--- src/rtl/pc_next_unit.sv ---
// pc_next_unit
//   Program-counter register and next-PC selection for the single-cycle
//   datapath. It forms PC+4 and the branch, jump and jump-register targets,
//   selects one of them, and registers the result into pc. A one-entry
//   redirect buffer keeps a redirect that resolves while the fetch is
//   stalled. The buffered target is applied at the first unstalled edge.
//
// Ports
//   clk              rising-edge clock
//   rst              synchronous, active-high reset
//   stall            hold pc; a redirect seen now is buffered, not lost
//   branch, bne      beq / bne in flight
//   zero             ALU zero flag for the current instruction
//   jump, jr         j/jal and jr in flight
//   imm_sl2          sign-extended branch offset, already shifted left by 2
//   jidx             jump index field instr[25:0]
//   jr_target        register operand for jr
//   pc               current PC (registered)
//   pc_plus4         pc + 4 (combinational, used for the jal link)
//   redirect_pending buffered redirect waiting for the stall to drop
//   misalign         one-cycle pulse: a jr target with nonzero low bits was applied
//
// state | meaning
// ------+-------------------------------------------------------------
// RUN   | no buffered redirect; pc advances or redirects when unstalled
// HELD  | redirect captured during a stall; applied when the stall drops

module pc_next_unit #(
  parameter logic [31:0] RESET_PC = 32'h0000_0000
) (
  input  logic        clk,
  input  logic        rst,
  input  logic        stall,
  input  logic        branch,
  input  logic        bne,
  input  logic        zero,
  input  logic        jump,
  input  logic        jr,
  input  logic [31:0] imm_sl2,
  input  logic [25:0] jidx,
  input  logic [31:0] jr_target,
  output logic [31:0] pc,
  output logic [31:0] pc_plus4,
  output logic        redirect_pending,
  output logic        misalign
);

  typedef enum logic {
    RUN  = 1'b0,
    HELD = 1'b1
  } state_t;

  state_t      state;
  state_t      state_n;

  logic [31:0] pc_n;
  logic [31:0] pend_tgt;
  logic [31:0] pend_tgt_n;
  logic        pend_mis;
  logic        pend_mis_n;
  logic        misalign_n;

  logic        taken;
  logic        req;
  logic        jr_mis;
  logic [31:0] br_tgt;
  logic [31:0] j_tgt;
  logic [31:0] jr_tgt;
  logic [31:0] tgt;

  // Target formation. All additions wrap modulo 2^32.
  assign pc_plus4 = pc + 32'd4;
  assign br_tgt   = pc_plus4 + imm_sl2;
  assign j_tgt    = {pc_plus4[31:28], jidx, 2'b00};
  assign jr_tgt   = {jr_target[31:2], 2'b00};

  assign taken  = (branch & zero) | (bne & ~zero);
  assign req    = jr | jump | taken;
  // Only a jr can carry a misaligned target; j and branch targets are
  // always word-aligned by construction.
  assign jr_mis = jr & (jr_target[1:0] != 2'b00);

  // Priority: jr > jump > taken branch.
  always_comb begin
    tgt = br_tgt;
    if (jr) begin
      tgt = jr_tgt;
    end else if (jump) begin
      tgt = j_tgt;
    end
  end

  always_comb begin
    state_n    = state;
    pc_n       = pc;
    pend_tgt_n = pend_tgt;
    pend_mis_n = pend_mis;
    misalign_n = 1'b0;

    unique case (state)
      RUN: begin
        if (!stall) begin
          pc_n       = req ? tgt : pc_plus4;
          misalign_n = jr_mis;
        end else if (req) begin
          state_n    = HELD;
          pend_tgt_n = tgt;
          pend_mis_n = jr_mis;
        end
      end
      HELD: begin
        // Requests seen here belong to an instruction behind the buffered
        // redirect and are dropped. The first captured redirect wins.
        if (!stall) begin
          state_n    = RUN;
          pc_n       = pend_tgt;
          misalign_n = pend_mis;
        end
      end
      default: begin
        state_n = RUN;
      end
    endcase
  end

  always_ff @(posedge clk) begin
    if (rst) begin
      state    <= RUN;
      pc       <= RESET_PC;
      pend_tgt <= 32'h0000_0000;
      pend_mis <= 1'b0;
      misalign <= 1'b0;
    end else begin
      state    <= state_n;
      pc       <= pc_n;
      pend_tgt <= pend_tgt_n;
      pend_mis <= pend_mis_n;
      misalign <= misalign_n;
    end
  end

  assign redirect_pending = (state == HELD);

endmodule

--- config.mk ---
export PLATFORM = ihp-sg13g2
export DESIGN_NAME = pc_next_unit
export DESIGN_NICKNAME = d
export VERILOG_FILES = /design/src/rtl/pc_next_unit.sv
export SDC_FILE = /design/constraint.sdc
export NUM_CORES = 1
export LEC_CHECK = 0
export ABC_AREA = 0
export BUFFER_PORTS_ARGS = -buffer_cell sg13g2_buf_2
export CAP_MARGIN = 10
export CORE_MARGIN = 20
export CORE_UTILIZATION = 50
export DETAILED_ROUTE_END_ITERATION = 10
export PLACE_DENSITY_LB_ADDON = 0.08
export SLEW_MARGIN = 0
export SYNTH_ARGS = -nofsm -noshare
export SYNTH_HDL_FRONTEND = slang
export SYNTH_SLANG_ARGS = --single-unit
--- constraint.sdc ---
create_clock -name clk -period 3.3 [get_ports clk]
set_input_delay 0.33 -clock clk [delete_from_list [all_inputs] [get_ports clk]]
set_output_delay 0.33 -clock clk [all_outputs]
set_load 0.005 [all_outputs]
--- ihp-sg13g2_excerpts/config.mk ---
# From ihp-sg13g2/config.mk (excerpt)
# The design's config.mk overrides what is set with ?=.
export DONT_USE_CELLS += \
sg13g2_lgcp_1 \
sg13g2_sighold \
sg13g2_slgcp_1 \
sg13g2_dfrbp_2
export IO_PLACER_V ?= Metal2
export IO_PLACER_H ?= Metal3
export CORE_MARGIN ?= 17.5
export PLACE_DENSITY ?= 0.65
export MIN_ROUTING_LAYER    ?= Metal2
export MAX_ROUTING_LAYER    ?= Metal5
--- ihp-sg13g2_excerpts/tech.lef ---
# From ihp-sg13g2/lef/sg13g2_tech.lef (excerpt)
LAYER Metal2
  TYPE ROUTING ;
  DIRECTION VERTICAL ;
  PITCH 0.48 ;
  WIDTH 0.20 ;
END Metal2
LAYER Metal3
  TYPE ROUTING ;
  DIRECTION HORIZONTAL ;
  PITCH 0.42 ;
  WIDTH 0.20 ;
END Metal3
LAYER Metal4
  TYPE ROUTING ;
  DIRECTION VERTICAL ;
  PITCH 0.48 ;
  WIDTH 0.20 ;
END Metal4
LAYER Metal5
  TYPE ROUTING ;
  DIRECTION HORIZONTAL ;
  PITCH 0.42 ;
  WIDTH 0.20 ;
END Metal5
# From ihp-sg13g2/lef/sg13g2_stdcell.lef (excerpt)
SITE CoreSite
  CLASS CORE ;
  SIZE 0.48 BY 3.78 ;
END CoreSite
--- ihp-sg13g2_excerpts/setRC.tcl ---
# From ihp-sg13g2/setRC.tcl (excerpt)
# kohm/um and pF/um, for estimates until the routed wires are extracted.
set_layer_rc -layer Metal2 -resistance 2.53519E-03 -capacitance 1.69121E-04
set_layer_rc -layer Metal3 -resistance 1.54329E-03 -capacitance 1.82832E-04
set_layer_rc -layer Metal4 -resistance 6.31424E-04 -capacitance 1.66454E-04
set_layer_rc -layer Metal5 -resistance 6.84051E-04 -capacitance 8.57431E-05
set_wire_rc -signal -resistance 2.07259E-03 -capacitance 1.73072E-04
set_wire_rc -clock -resistance 2.48603E-03 -capacitance 1.44812E-04
--- ihp-sg13g2_excerpts/cells.lib ---
/* Excerpt of the cell library that the flow read, with its values unchanged. It holds, for a
   selection of cell families, the type with the most total area after synthesis of the first run.
   It also covers part of the worst setup path after synthesis of the first run. Some of that path's
   arcs have their delay table, in full. Of an arc's conditions, only those that set its delay on
   the path are kept. Other cells, attributes and tables are omitted. */
/* ihp-sg13g2/lib/sg13g2_stdcell_typ_1p20V_25C.lib */
library (sg13g2_stdcell_typ_1p20V_25C) {
  delay_model : table_lookup;
  capacitive_load_unit (1,pf);
  leakage_power_unit : "1pW";
  time_unit : "1ns";
  voltage_unit : "1V";
  nom_temperature : 25;
  nom_voltage : 1.2;
  operating_conditions (sg13g2_stdcell_typ_1p20V_25C) {
    process : 1;
    temperature : 25;
    voltage : 1.2;
  }
  lu_table_template (TIMING_DELAY_7x7ds1) {
    variable_1 : input_net_transition;
    variable_2 : total_output_net_capacitance;
  }
  cell (sg13g2_dfrbpq_1) {
    area : 48.9888;
    cell_leakage_power : 510.516;
    pin (Q) {
      direction : "output";
      function : "IQ";
    }
    pin (CLK) {
      direction : "input";
      capacitance : 0.00276968;
      rise_capacitance : 0.00296935;
      fall_capacitance : 0.00253673;
    }
    pin (D) {
      direction : "input";
      capacitance : 0.00141962;
      rise_capacitance : 0.00140953;
      fall_capacitance : 0.00142972;
    }
    pin (RESET_B) {
      direction : "input";
      capacitance : 0.00508666;
      rise_capacitance : 0.00509659;
      fall_capacitance : 0.00507838;
    }
    ff (IQ,IQN) {
      clear : "RESET_B'";
      clocked_on : "CLK";
      next_state : "D";
    }
  }
  cell (sg13g2_nand2_1) {
    area : 7.2576;
    cell_leakage_power : 81.2456;
    pin (Y) {
      direction : "output";
      function : "!(A*B)";
    }
    pin (A) {
      direction : "input";
      capacitance : 0.00288593;
      rise_capacitance : 0.00292764;
      fall_capacitance : 0.00284422;
    }
    pin (B) {
      direction : "input";
      capacitance : 0.00297812;
      rise_capacitance : 0.00309603;
      fall_capacitance : 0.0028602;
    }
  }
  cell (sg13g2_o21ai_1) {
    area : 9.072;
    cell_leakage_power : 126.64;
    pin (Y) {
      direction : "output";
      function : "!((A1+A2)*B1)";
      timing () {
        related_pin : "B1";
        timing_sense : negative_unate;
        timing_type : combinational;
        when : "(!A1 * A2)";
        cell_rise (TIMING_DELAY_7x7ds1) {
          index_1 ("0.0186, 0.0966, 0.174, 0.3294, 0.6408, 1.263, 2.5074");
          index_2 ("0.001, 0.0234, 0.039, 0.0648, 0.108, 0.18, 0.3");
          values ( \
            "0.0262113, 0.103863, 0.156151, 0.242507, 0.386914, 0.627693, 1.0289", \
            "0.049992, 0.147256, 0.200681, 0.287231, 0.43188, 0.672791, 1.0747", \
            "0.0625123, 0.18345, 0.241251, 0.329751, 0.474512, 0.715363, 1.11694", \
            "0.0802571, 0.241576, 0.311932, 0.411152, 0.56194, 0.803997, 1.20556", \
            "0.103777, 0.328262, 0.421662, 0.547293, 0.722422, 0.979961, 1.38616", \
            "0.13537, 0.446501, 0.576663, 0.744918, 0.972709, 1.28196, 1.72688", \
            "0.176977, 0.604649, 0.788552, 1.02673, 1.33513, 1.7471, 2.29607" \
          );
        }
      }
    }
    pin (A1) {
      direction : "input";
      capacitance : 0.00337155;
      rise_capacitance : 0.00346418;
      fall_capacitance : 0.00327892;
    }
    pin (A2) {
      direction : "input";
      capacitance : 0.0033406;
      rise_capacitance : 0.00352754;
      fall_capacitance : 0.00315366;
    }
    pin (B1) {
      direction : "input";
      capacitance : 0.00320963;
      rise_capacitance : 0.00329962;
      fall_capacitance : 0.00311964;
    }
  }
  cell (sg13g2_or2_1) {
    area : 9.072;
    pin (X) {
      direction : "output";
      function : "(A+B)";
      timing () {
        related_pin : "B";
        timing_sense : positive_unate;
        timing_type : combinational;
        cell_fall (TIMING_DELAY_7x7ds1) {
          index_1 ("0.0186, 0.0966, 0.174, 0.3294, 0.6408, 1.263, 2.5074");
          index_2 ("0.001, 0.0234, 0.039, 0.0648, 0.108, 0.18, 0.3");
          values ( \
            "0.0860163, 0.150795, 0.186651, 0.244755, 0.340859, 0.500857, 0.767174", \
            "0.117977, 0.183621, 0.219802, 0.277703, 0.373874, 0.533891, 0.800031", \
            "0.140645, 0.207804, 0.244218, 0.302437, 0.398807, 0.558768, 0.825166", \
            "0.173712, 0.24389, 0.280525, 0.338969, 0.435678, 0.595908, 0.862273", \
            "0.219241, 0.296161, 0.333912, 0.39195, 0.488291, 0.648049, 0.914875", \
            "0.278542, 0.368128, 0.406942, 0.465618, 0.561354, 0.720658, 0.987016", \
            "0.355177, 0.464747, 0.507278, 0.568846, 0.667107, 0.827075, 1.09223" \
          );
        }
      }
    }
    pin (A) {
      direction : "input";
      capacitance : 0.00246875;
      rise_capacitance : 0.0024593;
      fall_capacitance : 0.00247819;
    }
    pin (B) {
      direction : "input";
      capacitance : 0.00229712;
      rise_capacitance : 0.00234896;
      fall_capacitance : 0.00224527;
    }
  }
}
Word level (Yosys, flattened, before mapping)

Index checks and enable logic that the tools add are counted.

Register bits after elaboration: 67
Latch bits: 0
Bits in writable memories: 0
Bits in read-only memories: 0
Bits of input ports: 98
Output and inout port bits: 66
Word-level logic and storage cells: 33
Memories: 0

$add $sub $neg: 2
Multipliers: 0
Divide/modulo/power cells: 0
Order comparisons: 0
Eq/ne operators: 2
Shifts and indexed selects: 0
Multiplexer cells: 13
Bitwise logic cells: 8
Reduce and logical (&&, ||, !) cells: 3

Operator list:

| operator              | number |
|---|---|
| $mux 32               | 5 |
| $pmux 32 s2           | 1 |
| $add 32x3->32 const B | 1 |
| $add 32x32->32        | 1 |
| $mux 1                | 5 |
| $ne 2x2->1 const B    | 2 |
| $pmux 1 s2            | 2 |
| $and 1x1->1           | 3 |
| $or 1x1->1            | 3 |
| $reduce_and 3->1      | 1 |
| $not 1->1             | 2 |
| $reduce_and 2->1      | 1 |
| $reduce_bool 2->1     | 1 |

Depth between registers and ports, before layout

Gate-level depths: netlist of the first run.

Word-level depth: 7
Depth in mapped cells: 21
Depth with buffers taken out: 17

Worst setup path after synthesis of the first run

OpenSTA, ideal clock, no wires.

Path type: register to register
Start point: register pc[4]
End point: register pc[30]
Library setup time: 0.126 ns
Data arrival time: 2.446 ns
Data required time: 3.174 ns
Slack: 0.727 ns
Cell stages (with the launch flop): 18
Buffers on the path: 2
Period minus slack after synthesis: 2.573 ns
Cells stage by stage: dfrbpq_1 -> buf_8 -> nand4_1 -> or4_1 -> nor4_2 -> nand3_1 -> or2_1 -> nor2_2 -> xor2_1 -> buf_8 -> a221oi_1 -> o21ai_1 -> and3_2 -> xnor2_1 -> or4_1 -> o21ai_1 -> a21oi_1 -> nor3_2

Cells in the longest elaborated chain, start to end: 7

RTL lines:

| element                | RTL line | text |
|---|---|---|
| from (decl)            | 42       | `output logic [31:0] pc,` |
| from (signal assigned) | 135      | `pc <= pc_n;` |
| $add 32x3->32          | 72       | `assign pc_plus4 = pc + 32'd4;` |
| via pc_plus4[29]       | 43       | `output logic [31:0] pc_plus4,` |
| $add 32x32->32         | 73       | `assign br_tgt = pc_plus4 + imm_sl2;` |
| $mux 32                | 88       | `end else if (jump) begin` |
| $mux 32                | 86       | `if (jr) begin` |
| $mux 32                | 103      | `pc_n = req ? tgt : pc_plus4;` |
| $mux 32                | 102      | `if (!stall) begin` |
| $pmux 32 s2            | 100      | `unique case (state)` |

The timed path passes the listed nets, and every way through them passes these cells. The select of a mux whose other input is x is not followed.
A chain may end at the register's enable or synchronous reset.

Worst setup path after layout of the first run

Start point: register pc[3]
End point: register pend_tgt[30]

Cells in the longest elaborated chain, start to end: 4

RTL lines:

| element              | RTL line | text |
|---|---|---|
| $add 32x3->32 *      | 72       |  |
| $add 32x32->32       | 73       |  |
| $mux 32 *            | 88       |  |
| $mux 32 *            | 86       |  |
| to (signal assigned) | 136      | `pend_tgt <= pend_tgt_n;` |
| to (decl)            | 57       | `logic [31:0] pend_tgt;` |

Mark *: on every way between the ends. The rest lies on a longest branch, timed or not.

Use of the excerpt's cells after synthesis of the first run

Instances and area:

| cell                          | number | area (sq um) |
|---|---|---|
| dfrbpq_1                      | 67     | 3,282.2 |
| nand2_1                       | 158    | 1,146.7 |
| o21ai_1                       | 122    | 1,106.8 |
| or2_1                         | 9      | 81.6 |
| types not in the excerpt (33) | 812    | 8,171.0 |
| all cells                     | 1,168  | 13,788.4 |

Cell delays on the worst setup path before layout of the first run

OpenSTA, ideal clock, no wires.

Path type: register to register
Clock arrival at the launching flip-flop: 0.0000 ns

Arcs:

| cell     | timing arc | edge in and out | input transition (ns) | fanout | load capacitance (pF) | arc delay (ns) |
|---|---|---|---|---|---|---|
| dfrbpq_1 | CLK->Q     | rise->rise      | 0.0000                | 3      | 0.0162                | 0.1917 |
| buf_8    | A->X       | rise->rise      | 0.0757                | 10     | 0.0358                | 0.0973 |
| nand4_1  | C->Y       | rise->fall      | 0.0336                | 3      | 0.0120                | 0.1715 |
| or4_1    | A->X       | fall->fall      | 0.1672                | 3      | 0.0120                | 0.2727 |
| nor4_2   | C->Y       | fall->rise      | 0.0712                | 8      | 0.0268                | 0.2636 |
| nand3_1  | C->Y       | rise->fall      | 0.2877                | 3      | 0.0103                | 0.1858 |
| or2_1    | B->X       | fall->fall      | 0.1298                | 2      | 0.0105                | 0.1559 |
| nor2_2   | B->Y       | fall->rise      | 0.0519                | 2      | 0.0078                | 0.0623 |
| xor2_1   | B->X       | rise->rise      | 0.0556                | 1      | 0.0087                | 0.1343 |
| buf_8    | A->X       | rise->rise      | 0.1024                | 10     | 0.0340                | 0.1087 |
| a221oi_1 | A2->Y      | rise->fall      | 0.0339                | 1      | 0.0033                | 0.0720 |
| o21ai_1  | A1->Y      | fall->rise      | 0.0986                | 2      | 0.0056                | 0.1292 |
| and3_2   | B->X       | rise->rise      | 0.1017                | 2      | 0.0076                | 0.1683 |
| xnor2_1  | B->Y       | rise->fall      | 0.0435                | 2      | 0.0077                | 0.0796 |
| or4_1    | D->X       | fall->fall      | 0.0660                | 1      | 0.0031                | 0.1647 |
| o21ai_1  | B1->Y      | fall->rise      | 0.0427                | 1      | 0.0031                | 0.0414 |
| a21oi_1  | A2->Y      | rise->fall      | 0.0798                | 1      | 0.0054                | 0.0862 |
| nor3_2   | C->Y       | fall->rise      | 0.0622                | 1      | 0.0014                | 0.0612 |

Data arrival time: 2.4463 ns
Data required time: 3.1736 ns
Slack: 0.7273 ns

==> flow_summary.json, run 1 <==
{
  "outcome": "complete, but fails checks",
  "failed_checks": "max-fanout violations",
  "num_antenna_cells": 0,
  "vdd_drop_max_mv": 5.13,
  "htree_levels": 4,
  "grt_setup_unrepaired": "false",
  "powerDensity_nw_per_um2": 177,
  "arrival_ps": 3160,
  "wl_mm": 36.2,
  "antenna_found_initial": 0,
  "drive_gt1_share_pct": 13.9,
  "drtIter0Drc": 456,
  "finalSetupTns_ps": 0,
  "leakage_uw": 0.722,
  "start_util_pct": 51.2,
  "synthDistinctLibCells": 37,
  "ys_top_cells_by_area": "dfrbpq_1, nand2_1, o21ai_1, xnor2_1, a21oi_1",
  "yosysWarnings": 1,
  "highest_layer": "Metal5",
  "synthFlopType": "dfrbpq_1",
  "finalClockSkew_ps": 13.4,
  "critPathKind": "reg -> reg",
  "synth_seq_cells": 67,
  "power.switching_uw": 731,
  "grt_use_total_pct": 11.2,
  "r2r_slack_ps": 290,
  "port_buffers": 163,
  "dr_wl_metal3_mm": 16.9,
  "avgSynthCellArea_sq_um": 11.8,
  "grt_pass1_wl_mm": 56.0,
  "cts_tree": "built",
  "wl_metal4_mm": 1.22,
  "boundaryPins": 164,
  "n_tap_cell": 0,
  "cts.sink_count": 67,
  "route.detailed.drc": 0,
  "die_area_sq_um": 42500,
  "critPathRequiredTime_ps": 3450,
  "stdcell_area_sq_um": 16400,
  "fin_crit_ps": 3010,
  "seq_area_frac_synth_pct": 23.8,
  "fp.dieW_um": 206,
  "cts-root-buf": "buf_8",
  "syn_to_final_growth_pct": 19.2,
  "synth_cells": 1168,
  "grt_pass1_vias": 8572,
  "grt.overflow.total": 0,
  "gp_congestion": 0.564,
  "slew_viol_final": 0,
  "fp-row-count": 43,
  "fmax_mhz": 332,
  "p_seq_share_pct": 41.5,
  "place_area_sq_um": 15600,
  "viasPerCell": 6.05,
  "clk_pin_slew_ps": 30,
  "vias": 8627,
  "coreArea_sq_um": 26900,
  "numCtsBuffers": 17,
  "final_cell_mix": "buf_2, nand2_1, nor2_1",
  "pwr-share-comb_pct": 22.2,
  "tightestPinTransition_ps": 486,
  "wl_metal2_mm": 18.1,
  "syn-cell-area_sq_um": 13800,
  "clk_latency_ps": 300,
  "firstDrtPassIters": 4,
  "wl_per_cell_um": 25.4,
  "synth_area_leader_cell": "dfrbpq_1",
  "sw_frac_of_total_pct": 25.2,
  "grt_max_degree": 17,
  "hold_violations": 0,
  "hp-class": "in -> reg",
  "drv_fanout": 1,
  "nNetsFinal": 1512,
  "cts_buffer_depth": 2,
  "chipHeight_um": 206,
  "maxCapViolations": 0,
  "clockPowerShare_pct": 36.3,
  "cp-end-kind": "flop",
  "dp_hpwl_mm": 29.7,
  "fill_cells": 1577,
  "cp-start-kind": "flop",
  "netlist.area_leader.share_pct": 23.8,
  "final_common_cell": "buf_2",
  "fin_crit_sh_pct": 91.2,
  "setup_viol": 0,
  "p_int_uw": 2170,
  "ant_nets": 0,
  "slew_headroom_pct": 80.6,
  "path_max_fanout": 8,
  "holdBufCountCts": 0
}
synthesized netlist by cell type, types with 26 or more instances:
| library cell | number |
|---|---|
| nor2_1 | 132 |
| nand2_1 | 158 |
| xnor2_1 | 76 |
| a22oi_1 | 27 |
| a221oi_1 | 37 |
| nand3_1 | 26 |
| a21oi_1 | 121 |
| inv_1 | 58 |
| dfrbpq_1 | 67 |
| buf_1 | 84 |
| nor3_1 | 37 |
| o21ai_1 | 122 |
sequential cells by signal, summed over array words and instances, names as in the netlist:
signal	count
redirect_pending	1
pc	32
pend_tgt	32
misalign	1
pend_mis	1
per-layer routing:
metal	track usage, %	vias up
Metal5	0	-
Metal4	0.0634	4
Metal3	18.7	229
Metal2	27.1	3902
Metal1	-	4492
path summary, 6_finish.rpt:
| path | from | endpoint | cells past startpoint |
|---|---|---|---|
| min reg2reg | pend_tgt[17] | pend_tgt[17] | 2 |
| min | rst | pc[30] | 2 |
| max | pc[3] | pend_tgt[30] | 17 |
| max reg2reg | pc[3] | pend_tgt[30] | 17 |
worst max-delay path, cell delays in order, from the launching register on:
cell and delay [ps]:
dfrbpq_1 190, buf_1 190, nand3_1 300, mux2_1 260
nor2b_1 100, o21ai_1 170, nand4_1 200, a21o_1 190
a21oi_2 190, a221oi_1 120, or3_1 240, o21ai_1 80
and3_2 180, xnor2_1 90, nor2_2 80, xnor2_1 100
nand2_1 80, a221oi_1 130
cells by family after synthesis:
| logic type | after synthesis | synth area share, % |
|---|---|---|
| and+or+nand+nor | 488 | 30.3 |
| AOI/OAI and AO/OA | 330 | 24.2 |
| other | 1 | 0.0526 |
| DFF | 67 | 23.8 |
| muxes | 24 | 3.16 |
| xor gates and xnor gates | 92 | 9.68 |
| buffers and inverters | 166 | 8.86 |
cell type report:
type	count	area (sq um)	share of cell area (%)
multi-input cells	934	9280	56.5
flip-flops and latches	67	3280	20.0
repair buffers	268	2240	13.6
clock buffers	17	749	4.56
tie cells	67	486	2.96
inverters	59	327	1.99
clock inverters	13	70.8	0.430
power groups by stage:
stage / logic [uW] / clock network, uW / registers [uW]
final: 644 / 1050 / 1210
after global routing: 715 / 1100 / 1210
after CTS: 642 / 1060 / 1210
after detailed placement: 638 / 0 / 1210
after global placement: 632 / 0 / 1210
after floorplan: 444 / 0 / 1200
through the flow:
step / cells / hold WS [ps] / util [%] / power (uW) / setup slack (ps)
2_1_floorplan: 1234 / 272 / - / 1640 / 727
3_3_place_gp: 1394 / 283 / 58.0 / 1850 / 213
3_5_place_dp: 1394 / 292 / 58.0 / 1850 / 134
4_1_cts: 1424 / 167 / 61.0 / 2910 / 121
5_1_grt: 1425 / 164 / 61.1 / 3030 / 14.1
6_report: 1425 / 184 / 61.1 / 2900 / 289
timing repair:
| action | 4_1_cts | 5_1_grt |
|---|---|---|
| gates resized for setup | 0 | 1 |
| endpoints found under the setup margin | 0 | 8 |
| setup buffers | 0 | 1 |
(Power assumes the default switching activity.)
==> run 2, diff against run 1 <==
--- a/config.mk
+++ b/config.mk
@@ -12,5 +12,5 @@
 export CORE_UTILIZATION = 50
 export DETAILED_ROUTE_END_ITERATION = 10
-export PLACE_DENSITY_LB_ADDON = 0.08
+export PLACE_DENSITY = 0.72
 export SLEW_MARGIN = 0
 export SYNTH_ARGS = -nofsm -noshare
==> constraint.sdc (replaced) <==
create_clock -name clk -period 3.3 [get_ports clk]
set_input_delay 0.33 -clock clk [delete_from_list [all_inputs] [get_ports clk]]
set_output_delay 0.33 -clock clk [all_outputs]
set_load 0.05 [all_outputs]
==> run 2 against run 1 <==
Net effect:
- non-clock buffer count rose by 11
- highest routed layer unchanged
- register-to-register slack worse by 30 ps
- the flow still finishes with violations (max-fanout violations)
- largest cell class unchanged
- clock skew down 8.0 ps
==> flow_summary.json, run 2 (same netlist as run 1, synthesis figures left out) <==
{
  "outcome": "complete, but fails checks",
  "failed_checks": "max-fanout violations",
  "tightestPinTransition_ps": 494,
  "dp_cells": 1391,
  "slew_viol_final": 0,
  "antenna_found_initial": 0,
  "chipHeight_um": 206,
  "slew_headroom_pct": 80.3,
  "start_util_pct": 51.2,
  "grt_pass1_wl_mm": 55.6,
  "grt_setup_unrepaired": "false",
  "critPathRequiredTime_ps": 3470,
  "port_buffers": 163,
  "critPathKind": "reg -> reg",
  "fill_cells": 1615,
  "htree_levels": 4,
  "fp.dieW_um": 206,
  "vias": 8798,
  "arrival_ps": 3210,
  "multiInputGateArea_sq_um": 9290,
  "num_antenna_cells": 0,
  "finalSetupTns_ps": 0,
  "total_power_uw": 3000,
  "fin_crit_sh_pct": 92.3,
  "n_tap_cell": 0,
  "route.detailed.drc": 0,
  "fin_crit_ps": 3050,
  "drv_fanout": 1,
  "syn_to_final_growth_pct": 19.9,
  "vdd_drop_max_mv": 2.69,
  "fmax_mhz": 328,
  "fin_util_pct": 61.4,
  "grt.overflow.total": 0,
  "hp-class": "in -> reg",
  "maxCapViolations": 0,
  "numCtsBuffers": 17,
  "leakage_uw": 0.709,
  "r2r_cells": 19,
  "clk_pin_slew_ps": 30,
  "drive_gt1_share_pct": 14.2,
  "coreArea_sq_um": 26900,
  "nNetsFinal": 1523,
  "cp-start-kind": "flop",
  "path_max_fanout": 8,
  "cts.sink_count": 67,
  "cts-root-buf": "buf_8",
  "final_cell_mix": "buf_2, nand2_1, nor2_1",
  "grt_max_degree": 17,
  "dp_hpwl_mm": 29.7,
  "die_area_sq_um": 42500,
  "powerDensity_nw_per_um2": 181,
  "gp_congestion": 0.564,
  "ant_nets": 0,
  "cts_buffer_depth": 2,
  "hold_violations": 0,
  "holdBufCountCts": 0,
  "finalClockSkew_ps": 5.37,
  "drtIter0Drc": 512,
  "wl_mm": 36.1,
  "viasPerCell": 6.13,
  "grt_use_total_pct": 11.2,
  "wl_per_cell_um": 25.1,
  "instances_no_fill": 1436,
  "firstDrtPassIters": 7,
  "cts_tree": "built",
  "cp-end-kind": "flop",
  "setup_viol": 0,
  "hold-path-cell-count": 2,
  "grt_pass1_vias": 8488,
  "fp-row-count": 43,
  "boundaryPins": 164,
  "seq_area_sq_um": 3280,
  "top_regs": "pc x32, pend_tgt x32",
  "final_common_cell": "buf_2",
  "clk_latency_ps": 290
}
## run 2: changes by cell type in the layout (fill, tap and decap cells not counted), sizes merged
| cell | delta |
|---|---|
| buf | +11 |
## run 2: per-stage QoR
| stage | setup WS (ps) | hold slack [ps] | cell area (sq um) |
|---|---|---|---|
| floorplan | 220 | 272 | 14300 |
| finish | 255 | 215 | 16500 |
| global route | 2.32 | 205 | 16500 |
| global placement | 210 | 287 | 15600 |
| CTS | 79.2 | 203 | 16400 |
| detailed placement | 92.6 | 290 | 15600 |
## run 2: layer usage
layer	GRT usage (%)	wire, um	vias to the layer above
Metal2	27.4	18100	3984
Metal1	-	-	4514
Metal3	18.2	16400	298
Metal4	0.264	1540	2
Metal5	0	17	-
## run 2: critical path, stage by stage, from the launching register on
cell      delay [ps]
dfrbpq_1         200
buf_1            150
and4_2           290
buf_1            170
xnor2_1          180
or2_1            150
o21ai_1          130
nand4_1          130
buf_2            110
a21o_1           150
a21oi_2          150
a221oi_1         120
or3_2            250
o21ai_1           80
and3_2           180
xnor2_1           90
or4_1            170
o21ai_1           50
a21oi_1          100
nor3_2            70
## run 2: cell type report
class                      count  share of cell area (%)
clock buffer                  17                    4.53
clock inverter                13                   0.428
inverter                      59                    1.98
multi-input combinational    934                    56.2
sequential                    67                    19.9
tie                           67                    2.94
timing repair buffer         279                    14.1
## run 2: power by group
part           internal (uW)  switching [uW]
logic                    268             478
registers               1170            32.8
clock network            736             308
## run 2: repair_timing
| action | in CTS | in global routing |
|---|---|---|
| gates resized for setup | 0 | 4 |
| endpoints found under the setup margin | 0 | 14 |
| setup buffers | 0 | 15 |
## run 2: worst paths after layout
path / to / slack, ps / from
setup reg to reg: pc[30] / 250 / pc[2]
setup / recovery: pc[30] / 250 / pc[2]
hold / removal: pc[30] / 220 / rst
hold reg to reg: pend_tgt[19] / 300 / pend_tgt[19]
==> run 3, diff against run 2 <==
Clock period 3.3 ns to 2.85 ns, I/O delays scaled along.
==> run 3 against run 2 <==
Net effect:
- largest cell class unchanged
- final cell count rose by 4.5%
- hold slack got worse by 58 ps
- wire length rose by 2.8%
- largest power group unchanged
- the run still ends with max-fanout violations unresolved
- register-to-register slack got worse by 150 ps
==> flow_summary.json, run 3 (same netlist as run 1, synthesis figures left out) <==
{
  "tightestPinTransition_ps": 495,
  "seq_area_sq_um": 3300,
  "total_power_uw": 3500,
  "cp_cell_sequence": "buf_8 -> nand3_1 -> buf_4 -> nor4_2 -> buf_4 -> buf_8 -> buf_1 -> a221oi_1 -> a22oi_1 -> a21o_1 -> nand2_1 -> a221oi_1 -> or3_1 -> buf_1 -> nor3_2 -> or3_1 -> a21oi_2 -> buf_1 -> xor2_1 -> nand2_1 -> a221oi_1",
  "grt_max_degree": 17,
  "power.switching_uw": 959,
  "drtIter0Drc": 630,
  "finalSetupTns_ps": 0,
  "start_util_pct": 51.2,
  "coreArea_sq_um": 26900,
  "cts.sink_count": 67,
  "dp_cells": 1427,
  "port_buffers": 163,
  "multiInputGateArea_sq_um": 9360,
  "arrival_ps": 2900,
  "grt_setup_unrepaired": "true",
  "die_area_sq_um": 42500,
  "grt_use_total_pct": 11.4,
  "critPathRequiredTime_ps": 3000,
  "gp_congestion": 0.569,
  "path_depth": 21,
  "hold-path-cell-count": 2,
  "fmax_mhz": 365,
  "instances_no_fill": 1501,
  "pwr-share-comb_pct": 25.6,
  "slowest_delay_ps": 200,
  "firstDrtPassIters": 5,
  "fill_cells": 1544,
  "fp-row-count": 43,
  "dp_hpwl_mm": 29.9,
  "grt.overflow.total": 0,
  "cts-root-buf": "buf_8",
  "wl_per_cell_um": 24.7,
  "viasPerCell": 6.01,
  "final_cell_mix": "buf_2, nand2_1, buf_1",
  "vdd_drop_max_mv": 7.19,
  "fin_crit_sh_pct": 96.2,
  "hold_violations": 0,
  "slew_headroom_pct": 80.3,
  "drive_gt1_share_pct": 16.7,
  "final_common_cell": "buf_2",
  "maxCapViolations": 0,
  "fp.dieW_um": 206,
  "hold_slack_ps": 157,
  "powerDensity_nw_per_um2": 203,
  "chipHeight_um": 206,
  "failed_checks": "max-fanout violations",
  "holdBufCountCts": 0,
  "grt_pass1_wl_mm": 56.2,
  "num_antenna_cells": 0,
  "p_seq_share_pct": 39.9,
  "cp-start-kind": "flop",
  "outcome": "complete, but fails checks",
  "fin_crit_ps": 2740,
  "finalClockSkew_ps": 8.43,
  "hp-class": "in -> reg",
  "htree_levels": 4,
  "syn_to_final_growth_pct": 25.0,
  "slew_viol_final": 0,
  "grt_pass1_vias": 8700,
  "pre_cts_ws_ps": 22.7,
  "boundaryPins": 164,
  "crit_slowest_cell": "dfrbpq_1",
  "leakage_uw": 0.685,
  "sw_frac_of_total_pct": 27.4,
  "critPathKind": "reg -> reg",
  "antenna_found_initial": 0,
  "numCtsBuffers": 17,
  "cts_buffer_depth": 2,
  "critPathTopFamily": "compound AO/OA/AOI/OAI gates",
  "path_max_fanout": 6,
  "drv_fanout": 1,
  "vias": 9026,
  "clockPowerShare_pct": 34.5,
  "p_int_uw": 2540,
  "nNetsFinal": 1588,
  "setup_viol": 0,
  "clk_latency_ps": 300,
  "wl_mm": 37.1,
  "n_tap_cell": 0,
  "r2r_cells": 21,
  "crit_buf_inv": 7,
  "top_regs": "pc x32, pend_tgt x32",
  "cp-end-kind": "flop",
  "route.detailed.drc": 0,
  "finalWorstSetupSlack_ps": 109,
  "cts_tree": "built",
  "clk_pin_slew_ps": 30,
  "r2r_slack_ps": 110,
  "ant_nets": 0
}
## run 3: per-stage QoR
step / cell area [sq um] / util, %
after global placement: 15900 / 59.0
final: 17200 / 64.1
after detailed placement: 15900 / 59.0
after floorplan: 14300 / -
after CTS: 16700 / 62.1
after global routing: 17200 / 64.1
## run 3: cell type report
| class | count | share of cell area, % |
|---|---|---|
| timing repair buffer | 344 | 17.0 |
| clock inverter | 13 | 0.410 |
| inverter | 59 | 1.92 |
| clock buffer | 17 | 4.35 |
| sequential | 67 | 19.2 |
| tie | 67 | 2.82 |
| multi-input combinational | 934 | 54.3 |
## run 3: what timing repair did
item                                    CTS  global route
endpoints found under the setup margin    1            26
pin swaps                                 0            41
setup buffers                             0            44
resized for setup                         1            30
## run 3: path summary, 6_finish.rpt
kind / startpoint / end
hold reg to reg: pend_tgt[0] / pend_tgt[0]
hold / removal: rst / pend_tgt[31]
setup reg to reg: pc[9] / pend_tgt[29]
setup / recovery: pc[9] / pend_tgt[29]
## run 3: power groups by stage
stage          combinational, uW  sequential (uW)  clock (uW)
2_1_floorplan                572             1450           0
3_3_place_gp                 851             1410           0
3_5_place_dp                 860             1410           0
4_1_cts                      866             1400        1220
5_1_grt                      978             1400        1260
6_report                     897             1400        1210
## run 3: layer usage
layer | wire length, um | vias up | global-route usage (%)
Metal1 | - | 4660 | -
Metal2 | 18800 | 4064 | 28.0
Metal3 | 16800 | 295 | 18.5
Metal4 | 1480 | 7 | 0.0423
Metal5 | 84 | - | 0
